File: src/rtl/keypad_4x4_entry_if.sv
// rtl/keypad_4x4_entry_if.sv - signal bundle between keypad entry block and its surroundings
//
// Purpose: groups the keypad matrix lines and the entry/commit outputs.
// Ports (slave = keypad_4x4_entry side):
//   row_in      4   keypad rows, active-low, asynchronous
//   col_out     4   column strobes, active-low one-hot
//   key_code    4   code of last accepted key
//   key_strobe  1   1-cycle pulse on accepted press
//   entry       14  live value of digits entered so far
//   digit_count 3   digits entered so far, 0..4
//   value       14  last committed value
//   value_valid 1   1-cycle pulse when value updates
interface keypad_4x4_entry_if;
  logic [3:0]  row_in;
  logic [3:0]  col_out;
  logic [3:0]  key_code;
  logic        key_strobe;
  logic [13:0] entry;
  logic [2:0]  digit_count;
  logic [13:0] value;
  logic        value_valid;

  modport master (
    output row_in,
    input  col_out, key_code, key_strobe, entry, digit_count, value, value_valid
  );

  modport slave (
    input  row_in,
    output col_out, key_code, key_strobe, entry, digit_count, value, value_valid
  );
endinterface

File: src/rtl/keypad_4x4_entry.sv
// rtl/keypad_4x4_entry.sv - 4x4 keypad scanner, debouncer and 4-digit decimal entry
//
// Purpose: scans a 4x4 matrix keypad, debounces whole-frame results and
// assembles up to four decimal digits into a 14-bit binary value.
// '*' clears the entry, '#' commits it to value.
// Ports:
//   clk  system clock
//   rst  synchronous reset, active-high
//   bus  keypad_4x4_entry_if.slave (rows in, columns/key/entry/value out)
module keypad_4x4_entry #(
  parameter int SCAN_DIV_BITS  = 17,
  parameter int DEBOUNCE_SCANS = 4
) (
  input  logic              clk,
  input  logic              rst,
  keypad_4x4_entry_if.slave bus
);

  localparam int CNT_W = SCAN_DIV_BITS + 2;
  localparam int DB_W  = $clog2(DEBOUNCE_SCANS + 1);
  localparam logic [DB_W-1:0] DB_ONE    = DB_W'(1);
  localparam logic [DB_W-1:0] DB_TARGET = DB_W'(DEBOUNCE_SCANS);

  localparam logic [1:0] ST_IDLE     = 2'd0;
  localparam logic [1:0] ST_DEBOUNCE = 2'd1;
  localparam logic [1:0] ST_HELD     = 2'd2;
  localparam logic [1:0] ST_RELEASE  = 2'd3;

  logic [3:0]       row_meta;
  logic [3:0]       row_sync;
  logic [CNT_W-1:0] scan_cnt;
  logic [1:0]       col;
  logic             slot_end;
  logic             frame_end;

  // Per-frame accumulation: hit_cnt saturates at 2 meaning "more than one"
  logic [1:0]       hit_cnt;
  logic [3:0]       hit_key;
  logic [2:0]       col_hits;
  logic [1:0]       hit_row;
  logic [1:0]       sum_cnt;
  logic [3:0]       sum_key;
  logic             frame_valid;

  logic [1:0]       state;
  logic [3:0]       cand;
  logic [DB_W-1:0]  db_cnt;
  logic [3:0]       key_code;
  logic             key_strobe;

  logic [13:0]      entry;
  logic [2:0]       digit_count;
  logic [13:0]      value;
  logic             value_valid;
  logic [13:0]      entry_x10;

  function automatic logic [3:0] key_lut(input logic [1:0] r, input logic [1:0] c);
    logic [3:0] k;
    case ({r, c})
      4'h0:    k = 4'd1;
      4'h1:    k = 4'd2;
      4'h2:    k = 4'd3;
      4'h3:    k = 4'd10;
      4'h4:    k = 4'd4;
      4'h5:    k = 4'd5;
      4'h6:    k = 4'd6;
      4'h7:    k = 4'd11;
      4'h8:    k = 4'd7;
      4'h9:    k = 4'd8;
      4'ha:    k = 4'd9;
      4'hb:    k = 4'd12;
      4'hc:    k = 4'd14;
      4'hd:    k = 4'd0;
      4'he:    k = 4'd15;
      default: k = 4'd13;
    endcase
    return k;
  endfunction

  assign col       = scan_cnt[CNT_W-1 -: 2];
  // Sample on the last cycle of a slot so the rows have settled through the synchronizer
  assign slot_end  = &scan_cnt[SCAN_DIV_BITS-1:0];
  assign frame_end = slot_end && (col == 2'd3);

  always_comb begin
    col_hits = 3'd0;
    hit_row  = 2'd0;
    for (int r = 0; r < 4; r++) begin
      if (!row_sync[r]) begin
        col_hits = col_hits + 3'd1;
        hit_row  = 2'(r);
      end
    end
  end

  // Frame result including the column being sampled this cycle
  always_comb begin
    sum_key = hit_key;
    if (col_hits == 3'd0) begin
      sum_cnt = hit_cnt;
    end else if (col_hits == 3'd1 && hit_cnt == 2'd0) begin
      sum_cnt = 2'd1;
      sum_key = key_lut(hit_row, col);
    end else begin
      sum_cnt = 2'd2;
    end
  end

  assign frame_valid = (sum_cnt == 2'd1);

  always_ff @(posedge clk) begin
    if (rst) begin
      row_meta   <= 4'hf;
      row_sync   <= 4'hf;
      scan_cnt   <= '0;
      hit_cnt    <= 2'd0;
      hit_key    <= 4'd0;
      state      <= ST_IDLE;
      cand       <= 4'd0;
      db_cnt     <= '0;
      key_code   <= 4'd0;
      key_strobe <= 1'b0;
    end else begin
      row_meta   <= bus.row_in;
      row_sync   <= row_meta;
      scan_cnt   <= scan_cnt + CNT_W'(1);
      key_strobe <= 1'b0;

      if (slot_end) begin
        if (frame_end) begin
          hit_cnt <= 2'd0;
          hit_key <= 4'd0;
        end else begin
          hit_cnt <= sum_cnt;
          hit_key <= sum_key;
        end
      end

      if (frame_end) begin
        case (state)
          ST_IDLE: begin
            if (frame_valid) begin
              cand   <= sum_key;
              db_cnt <= DB_ONE;
              if (DB_ONE == DB_TARGET) begin
                key_strobe <= 1'b1;
                key_code   <= sum_key;
                state      <= ST_HELD;
              end else begin
                state <= ST_DEBOUNCE;
              end
            end
          end
          ST_DEBOUNCE: begin
            if (frame_valid && sum_key == cand) begin
              db_cnt <= db_cnt + DB_ONE;
              if (db_cnt + DB_ONE == DB_TARGET) begin
                key_strobe <= 1'b1;
                key_code   <= cand;
                state      <= ST_HELD;
              end
            end else begin
              state <= ST_IDLE;
            end
          end
          ST_HELD: begin
            // Any key (even a different one) keeps us held: no auto-repeat
            if (!frame_valid) begin
              db_cnt <= DB_ONE;
              state  <= (DB_ONE == DB_TARGET) ? ST_IDLE : ST_RELEASE;
            end
          end
          ST_RELEASE: begin
            if (frame_valid) begin
              state <= ST_HELD;
            end else begin
              db_cnt <= db_cnt + DB_ONE;
              if (db_cnt + DB_ONE == DB_TARGET) state <= ST_IDLE;
            end
          end
          default: state <= ST_IDLE;
        endcase
      end
    end
  end

  // entry*10 + d as shifts and adds; never exceeds 9999 because of the 4-digit limit
  assign entry_x10 = (entry << 3) + (entry << 1) + {10'd0, key_code};

  always_ff @(posedge clk) begin
    if (rst) begin
      entry       <= 14'd0;
      digit_count <= 3'd0;
      value       <= 14'd0;
      value_valid <= 1'b0;
    end else begin
      value_valid <= 1'b0;
      if (key_strobe) begin
        if (key_code <= 4'd9) begin
          if (digit_count != 3'd4) begin
            entry       <= entry_x10;
            digit_count <= digit_count + 3'd1;
          end
        end else if (key_code == 4'd14) begin
          entry       <= 14'd0;
          digit_count <= 3'd0;
        end else if (key_code == 4'd15) begin
          value       <= entry;
          value_valid <= 1'b1;
          entry       <= 14'd0;
          digit_count <= 3'd0;
        end
      end
    end
  end

  assign bus.col_out     = ~(4'b0001 << col);
  assign bus.key_code    = key_code;
  assign bus.key_strobe  = key_strobe;
  assign bus.entry       = entry;
  assign bus.digit_count = digit_count;
  assign bus.value       = value;
  assign bus.value_valid = value_valid;

endmodule
File: src/flat_wrapper.sv
// flat-port wrapper written by rule: the top's interface ports become plain ports
module keypad_4x4_entry_flat 
#(
  parameter int SCAN_DIV_BITS  = 17,
  parameter int DEBOUNCE_SCANS = 4
)
  (clk, rst, bus_row_in, bus_col_out, bus_key_code, bus_key_strobe, bus_entry, bus_digit_count, bus_value, bus_value_valid);
  keypad_4x4_entry_if bus_i ();
  input  logic clk;
  input  logic rst;
  input wire logic [$bits(bus_i.row_in)-1:0] bus_row_in;
  output wire logic [$bits(bus_i.col_out)-1:0] bus_col_out;
  output wire logic [$bits(bus_i.key_code)-1:0] bus_key_code;
  output wire logic [$bits(bus_i.key_strobe)-1:0] bus_key_strobe;
  output wire logic [$bits(bus_i.entry)-1:0] bus_entry;
  output wire logic [$bits(bus_i.digit_count)-1:0] bus_digit_count;
  output wire logic [$bits(bus_i.value)-1:0] bus_value;
  output wire logic [$bits(bus_i.value_valid)-1:0] bus_value_valid;
  assign bus_i.row_in = bus_row_in;
  assign bus_col_out = bus_i.col_out;
  assign bus_key_code = bus_i.key_code;
  assign bus_key_strobe = bus_i.key_strobe;
  assign bus_entry = bus_i.entry;
  assign bus_digit_count = bus_i.digit_count;
  assign bus_value = bus_i.value;
  assign bus_value_valid = bus_i.value_valid;
  keypad_4x4_entry #(.SCAN_DIV_BITS(SCAN_DIV_BITS), .DEBOUNCE_SCANS(DEBOUNCE_SCANS)) u_core (.clk(clk), .rst(rst), .bus(bus_i));
endmodule
File: config.mk
export PLATFORM = ihp-sg13g2
export DESIGN_NAME = keypad_4x4_entry_flat
export DESIGN_NICKNAME = d
export VERILOG_FILES = /design/src/rtl/keypad_4x4_entry_if.sv /design/src/rtl/keypad_4x4_entry.sv /design/src/flat_wrapper.sv
export SDC_FILE = /design/constraint.sdc
export NUM_CORES = 1
export LEC_CHECK = 0
export BUFFER_PORTS_ARGS = -buffer_cell sg13g2_buf_2
export CORE_MARGIN = 25
export CORE_UTILIZATION = 65
export DETAILED_ROUTE_END_ITERATION = 8
export PLACE_DENSITY_LB_ADDON = 0.25
export SLEW_MARGIN = 30
export SYNTH_ARGS = -nofsm -noshare
export SYNTH_HDL_FRONTEND = slang
export SYNTH_SLANG_ARGS = --single-unit
File: constraint.sdc
create_clock -name clk -period 5.3 [get_ports clk]
set_input_delay 0.53 -clock clk [delete_from_list [all_inputs] [get_ports clk]]
set_output_delay 0.53 -clock clk [all_outputs]
set_load 0.1 [all_outputs]
==> impl_metrics.tcl, run 1 <==
set metrics [dict create \
    stdcell_area_um2 10800 \
    crit_arrival_ps 2590 \
    slew_viol_final 0 \
    hold_violations 0 \
    syn_inst 674 \
    firstDrtPassIters 5 \
    first_global_vias 4855 \
    wl_per_cell_um 23.4 \
    maxCapViolCount 0 \
    worstSetupPathType "flop to flop" \
    die_w_um 171 \
    synth_flop_cell "dfrbpq_1" \
    gr-usage-all-layers_pct 9.05 \
    core-area_um2 14100 \
    rows 31 \
    ctsHoldBuffers 0 \
    r2r_cells 10 \
    whs_path_depth 1 \
    min_to "u_core.row_sync[2]" \
    syn-cell-area_um2 9480 \
    setup_viol 0 \
    post-cts-setup-buffer-count 0 \
    period_needed_ps 2370 \
    fin_nets 818 \
    rsz0062_at_grt "false" \
    drv_fanout 1 \
    clock_path_buffers 2 \
    tns_ps 0 \
    placed_cells 793 \
    first_iter_violations 488 \
    final_util_pct 76.9 \
    die_y_um 171 \
    yosys_warnings 1 \
    gr-total-overflow 0 \
    portBuffers 46 \
    viasPerCell 6.27 \
    ant_nets 0 \
    cts_sinks 79 \
    p_leak_nw 254 \
    rrSetupSlack_ps 2930 \
    dieArea_um2 29200 \
    numCtsBuffers 17 \
    violations "fanout limit" \
    max_slew_margin_pct 81.4 \
    fin_cells 811 \
    ys_seq_elements 79 \
    cts_tree "built" \
    vias 5083 \
    critPathRequiredTime_ps 5520 \
    initial_core_util_pct 67.4 \
    path_clk_slew_ps 30 \
    fin_crit_sh_pct 44.7 \
    clk_latency_ps 330 \
    post-place-ws_ps 2960 \
    diodes 0 \
    cts_root_buf "buf_4" \
    tightest_slew_ps 466 \
    ios 47 \
    min_from "u_core.row_meta[2]" \
    powerDensity_nw_per_um2 113 \
    irDropWorstVdd_v 0.00172 \
    antenna_found_initial 0 \
    dp_hpwl_um 15100 \
    setup_ws_ps 2930 \
    place_congestion 0.502 \
    hp-class "flop to flop" \
    nWellTaps 0 \
    path_max_fanout 5 \
    wl_um 19000 \
    grt_pass1_wl_um 30800 \
    fmax_mhz 422 \
    detail_route.drc_violations 0 \
    syn2layout_area_growth_pct 14.0 \
    htreeDepth 4 \
    rr_startpoint "u_core.scan_cnt[0]" \
    grt_max_degree 17 \
    drive_gt1_share_pct 8.38 \
    outcome "finished with violations" \
    cp-start-kind "flop" \
    synth_cell_type_count 34 \
    synth_area_per_cell_um2 14.1 \
    endpoint_kind "flop" \
    final.setup_skew_ps 4.62 \
    rr_endpoint "u_core.bus.key_code[2]" \
    ctsResizeCount 0 \
    placed_area_um2 10400 \
    synth-seq-area-share_pct 40.8 \
]
## critical path: stages (launching register included)
cell and delay [ps]:
dfrbpq_1 230, and4_1 190, and3_1 190, and4_2 220, and3_2 160, and4_1 230, nand4_1 290, nor4_1 210
and3_1 250, mux2_1 200, and2_1 80
## sequential cells by signal, summed over array words and instances (netlist names)
name and flops:
u_core.scan_cnt 19, u_core.bus.entry 14, u_core.bus.value 14, u_core.bus.key_code 4
u_core.cand 4, u_core.hit_key 4, u_core.row_meta 4, u_core.row_sync 4
u_core.bus.digit_count 3, u_core.db_cnt 3, u_core.hit_cnt 2, u_core.state 2
u_core.bus.key_strobe 1, u_core.bus.value_valid 1
## routing by layer
layer	wire, um	part of all wire, %	track usage (%)
Metal5	0	0	0
Metal4	1390	7.3	0.390
Metal3	6890	36	11.3
Metal2	10700	56	26.3
## synth_stat cells (12+ instances only)
cell type / count / area share, %
nand2b_1: 16 / 1.5
xnor2_1: 31 / 4.7
a221oi_1: 12 / 1.8
nand2_1: 94 / 7.2
dfrbpq_1: 79 / 41
inv_1: 28 / 1.6
and2_1: 12 / 1.1
xor2_1: 22 / 3.4
nor3_1: 12 / 1.1
a22oi_1: 20 / 2.3
buf_1: 49 / 3.8
o21ai_1: 44 / 4.2
nand3_1: 25 / 2.4
a21oi_1: 65 / 6.2
nand4_1: 14 / 1.6
nor2_1: 72 / 5.5
## per-stage QoR
step / power [mW] / hold WS [ps]
floorplan: 0.841 / 266
global placement: 0.847 / 271
detailed placement: 0.849 / 271
CTS: 1.23 / 282
global route: 1.26 / 296
finish: 1.22 / 281
## cells in the final DEF, fill, tap and decap left out, types with 3 or more instances in the layout
cell      Yosys  final
nor2b_1       6      6
or2_1        11     11
xnor2_1      31     31
nand4_1      14     14
nand2_1      94     94
a21o_1        9      9
nor2_1       72     72
nand2b_1     16     16
nor4_1        4      4
o21ai_1      44     44
a221oi_1     12     12
xor2_1       22     22
or3_1         5      5
and4_1        6      6
or4_1         3      3
buf_1        49     50
a21oi_1      65     65
buf_2         5     46
tiehi         1     79
mux2_1       11     11
nor3_1       12     12
a22oi_1      20     20
and3_1        6      6
buf_8         0     16
nand3_1      25     25
dfrbpq_1     79     79
nand3b_1      6      6
and2_1       12     12
inv_1        28     29
## where the power goes
group | internal, mW | switching [mW] | total, mW
Combinational | 0.0112 | 0.0235 | 0.0348
Clock | 0.228 | 0.152 | 0.380
Sequential | 0.805 | 0.00239 | 0.808
Total | 1.04 | 0.178 | 1.22
## cells by family after synthesis
group	after synthesis	share of synthesized area (%)
compound gates	150	15.8
xor+xnor	53	8.12
mux	11	2.11
buf+inv	83	5.99
other cells	1	0.0766
flops	79	40.8
simple gates	297	27.1
## cell type report
| class | instances | area, um^2 |
|---|---|---|
| inverter | 28 | 152 |
| fill | 644 | 3260 |
| clock buffer | 17 | 392 |
| tie | 79 | 573 |
| timing repair buffer | 96 | 780 |
| clock inverter | 1 | 5.44 |
| sequential | 79 | 3870 |
| multi-input combinational | 511 | 5030 |
## worst max path at each step
stage / from / to / slack (ps) / depth (start not counted)
2_1_floorplan: u_core.scan_cnt[1] / u_core.bus.key_code[0] / 3160 / 13
3_3_place_gp: u_core.scan_cnt[0] / u_core.bus.key_code[1] / 3040 / 10
3_5_place_dp: u_core.scan_cnt[0] / u_core.bus.key_code[2] / 2960 / 10
4_1_cts: u_core.scan_cnt[0] / u_core.bus.key_code[2] / 2930 / 10
5_1_grt: u_core.bus.entry[2] / u_core.bus.entry[13] / 2740 / 12
6_report: u_core.scan_cnt[0] / u_core.bus.key_code[2] / 2930 / 10
No activity file was read; power rests on OpenSTA's default activity.
==> inputs of run 2 (changes only) <==
CORE_UTILIZATION = 61   (was 65)
clock period = 2.33 ns   (was 5.3 ns; I/O delays follow)
==> impl_metrics.tcl, run 2 (synthesis results as in run 1) <==
set metrics [dict create \
    cts_root_buf "buf_4" \
    detail_route.drc_violations 0 \
    p_leak_nw 309 \
    antenna_found_initial 0 \
    cp-start-kind "flop" \
    stdcell_area_um2 10900 \
    wl_per_cell_um 22.1 \
    gr-total-overflow 0 \
    clock_path_buffers 2 \
    top_register "u_core.scan_cnt" \
    placed_area_um2 10400 \
    outcome "finished with violations" \
    die_y_um 175 \
    first_iter_violations 431 \
    tns_ps 0 \
    period_needed_ps 2150 \
    irDropWorstVdd_v 0.00457 \
    diodes 0 \
    syn2layout_area_growth_pct 14.5 \
    path_max_fanout 5 \
    initial_core_util_pct 63.3 \
    tightest_slew_ps 524 \
    drive_gt1_share_pct 8.46 \
    rows 32 \
    portBuffers 46 \
    fin_nets 823 \
    largest_reg_flops 19 \
    grt_max_degree 17 \
    cts_sinks 79 \
    vias 4958 \
    largestRegisters "u_core.scan_cnt: 19 flops, u_core.bus.entry: 14 flops, u_core.bus.value: 14 flops" \
    firstDrtPassIters 5 \
    hp-class "input pin to flop" \
    path_clk_slew_ps 30 \
    dp_hpwl_um 14500 \
    maxCapViolCount 0 \
    ios 47 \
    wl_um 18100 \
    drv_fanout 1 \
    crit_path_top_delay_cell "and3_1" \
    post-cts-setup-buffer-count 0 \
    dieArea_um2 30500 \
    fmax_mhz 464 \
    clk_latency_ps 330 \
    cts_tree "built" \
    numCtsBuffers 17 \
    nWellTaps 0 \
    max_slew_margin_pct 79.1 \
    core-area_um2 15000 \
    place_congestion 0.517 \
    slew_viol_final 0 \
    viasPerCell 6.08 \
    setup_viol 0 \
    hold_violations 0 \
    die_w_um 175 \
    fin_crit_sh_pct 92.5 \
    critPathRequiredTime_ps 2550 \
    worstSetupPathType "flop to flop" \
    htreeDepth 4 \
    ant_nets 0 \
    layout.cells.most_common "nand2_1" \
    crit_chain "and4_1 -> and3_1 -> and4_2 -> and3_2 -> and4_1 -> nand4_1 -> nor4_1 -> and3_1 -> mux2_1 -> and2_1" \
    grt_pass1_wl_um 29600 \
    final.setup_skew_ps 4.96 \
    powerDensity_nw_per_um2 257 \
    layout_common_cells "94 x nand2_1, 79 x dfrbpq_1, 79 x tiehi" \
    violations "fanout limit" \
    first_global_vias 4715 \
    critPathMaxStageDelay_ps 250 \
    rsz0062_at_grt "false" \
    endpoint_kind "flop" \
    gr-usage-all-layers_pct 8.08 \
    crit_arrival_ps 2370 \
]
run 2: changes by cell type in the layout (fill, tap and decap cells not counted), sizes merged:
cell  delta
buf      +5
run 2: worst paths after layout:
path,startpoint,endpoint,slack [ps],depth (start not counted)
min reg2reg,u_core.row_meta[2],u_core.row_sync[2],290,1
min,rst,u_core.bus.entry[11],60,2
max reg2reg,u_core.scan_cnt[0],u_core.bus.key_code[2],180,10
max,u_core.scan_cnt[0],u_core.bus.key_code[2],180,10
run 2: through the flow:
| stage | power [mW] | instances | utilization [%] | hold slack, ps | worst slack, ps |
|---|---|---|---|---|---|
| floorplan | 1.91 | 752 | - | 266 | 193 |
| finish | 2.79 | 816 | 72.4 | 61.7 | 176 |
| global placement | 1.93 | 798 | 69.7 | 273 | 235 |
| global route | 2.87 | 816 | 72.4 | 27.9 | 6.07 |
| CTS | 2.80 | 816 | 72.4 | 42.3 | 156 |
| detailed placement | 1.93 | 798 | 69.7 | 274 | 182 |
run 2: what timing repair did:
| item | in CTS | in global routing |
|---|---|---|
| resized for setup | 0 | 1 |
| hold buffers | 0 | 0 |
| endpoints found under the setup margin | 0 | 3 |
run 2: critical path, delay by kind of cell, from the launching register on:
family           cells  cell delay [ps]
multiplexers         1              200
AND/OR/NAND/NOR      9             1620
flip-flops           1              220
run 2: metal layers:
metal / routed length [um] / track usage (%) / vias up
Metal1: - / - / 2557
Metal4: 1040 / 0.479 / 0
Metal3: 6880 / 10.9 / 195
Metal5: 0 / 0 / -
Metal2: 10100 / 22.2 / 2206
run 2: power breakdown:
part | switching (mW) | internal [mW] | total, mW
sequential | 0.00568 | 1.83 | 1.84
clock | 0.353 | 0.518 | 0.871
combinational | 0.0526 | 0.0261 | 0.0788
run 2: layout make-up:
cell class,instances,area [um^2]
Sequential cell,79,3870
Timing Repair Buffer,101,816
Clock inverter,1,5.44
Tie cell,79,573
Multi-Input combinational cell,511,5040
Inverter,28,152
Clock buffer,17,392
Fill cell,715,4130
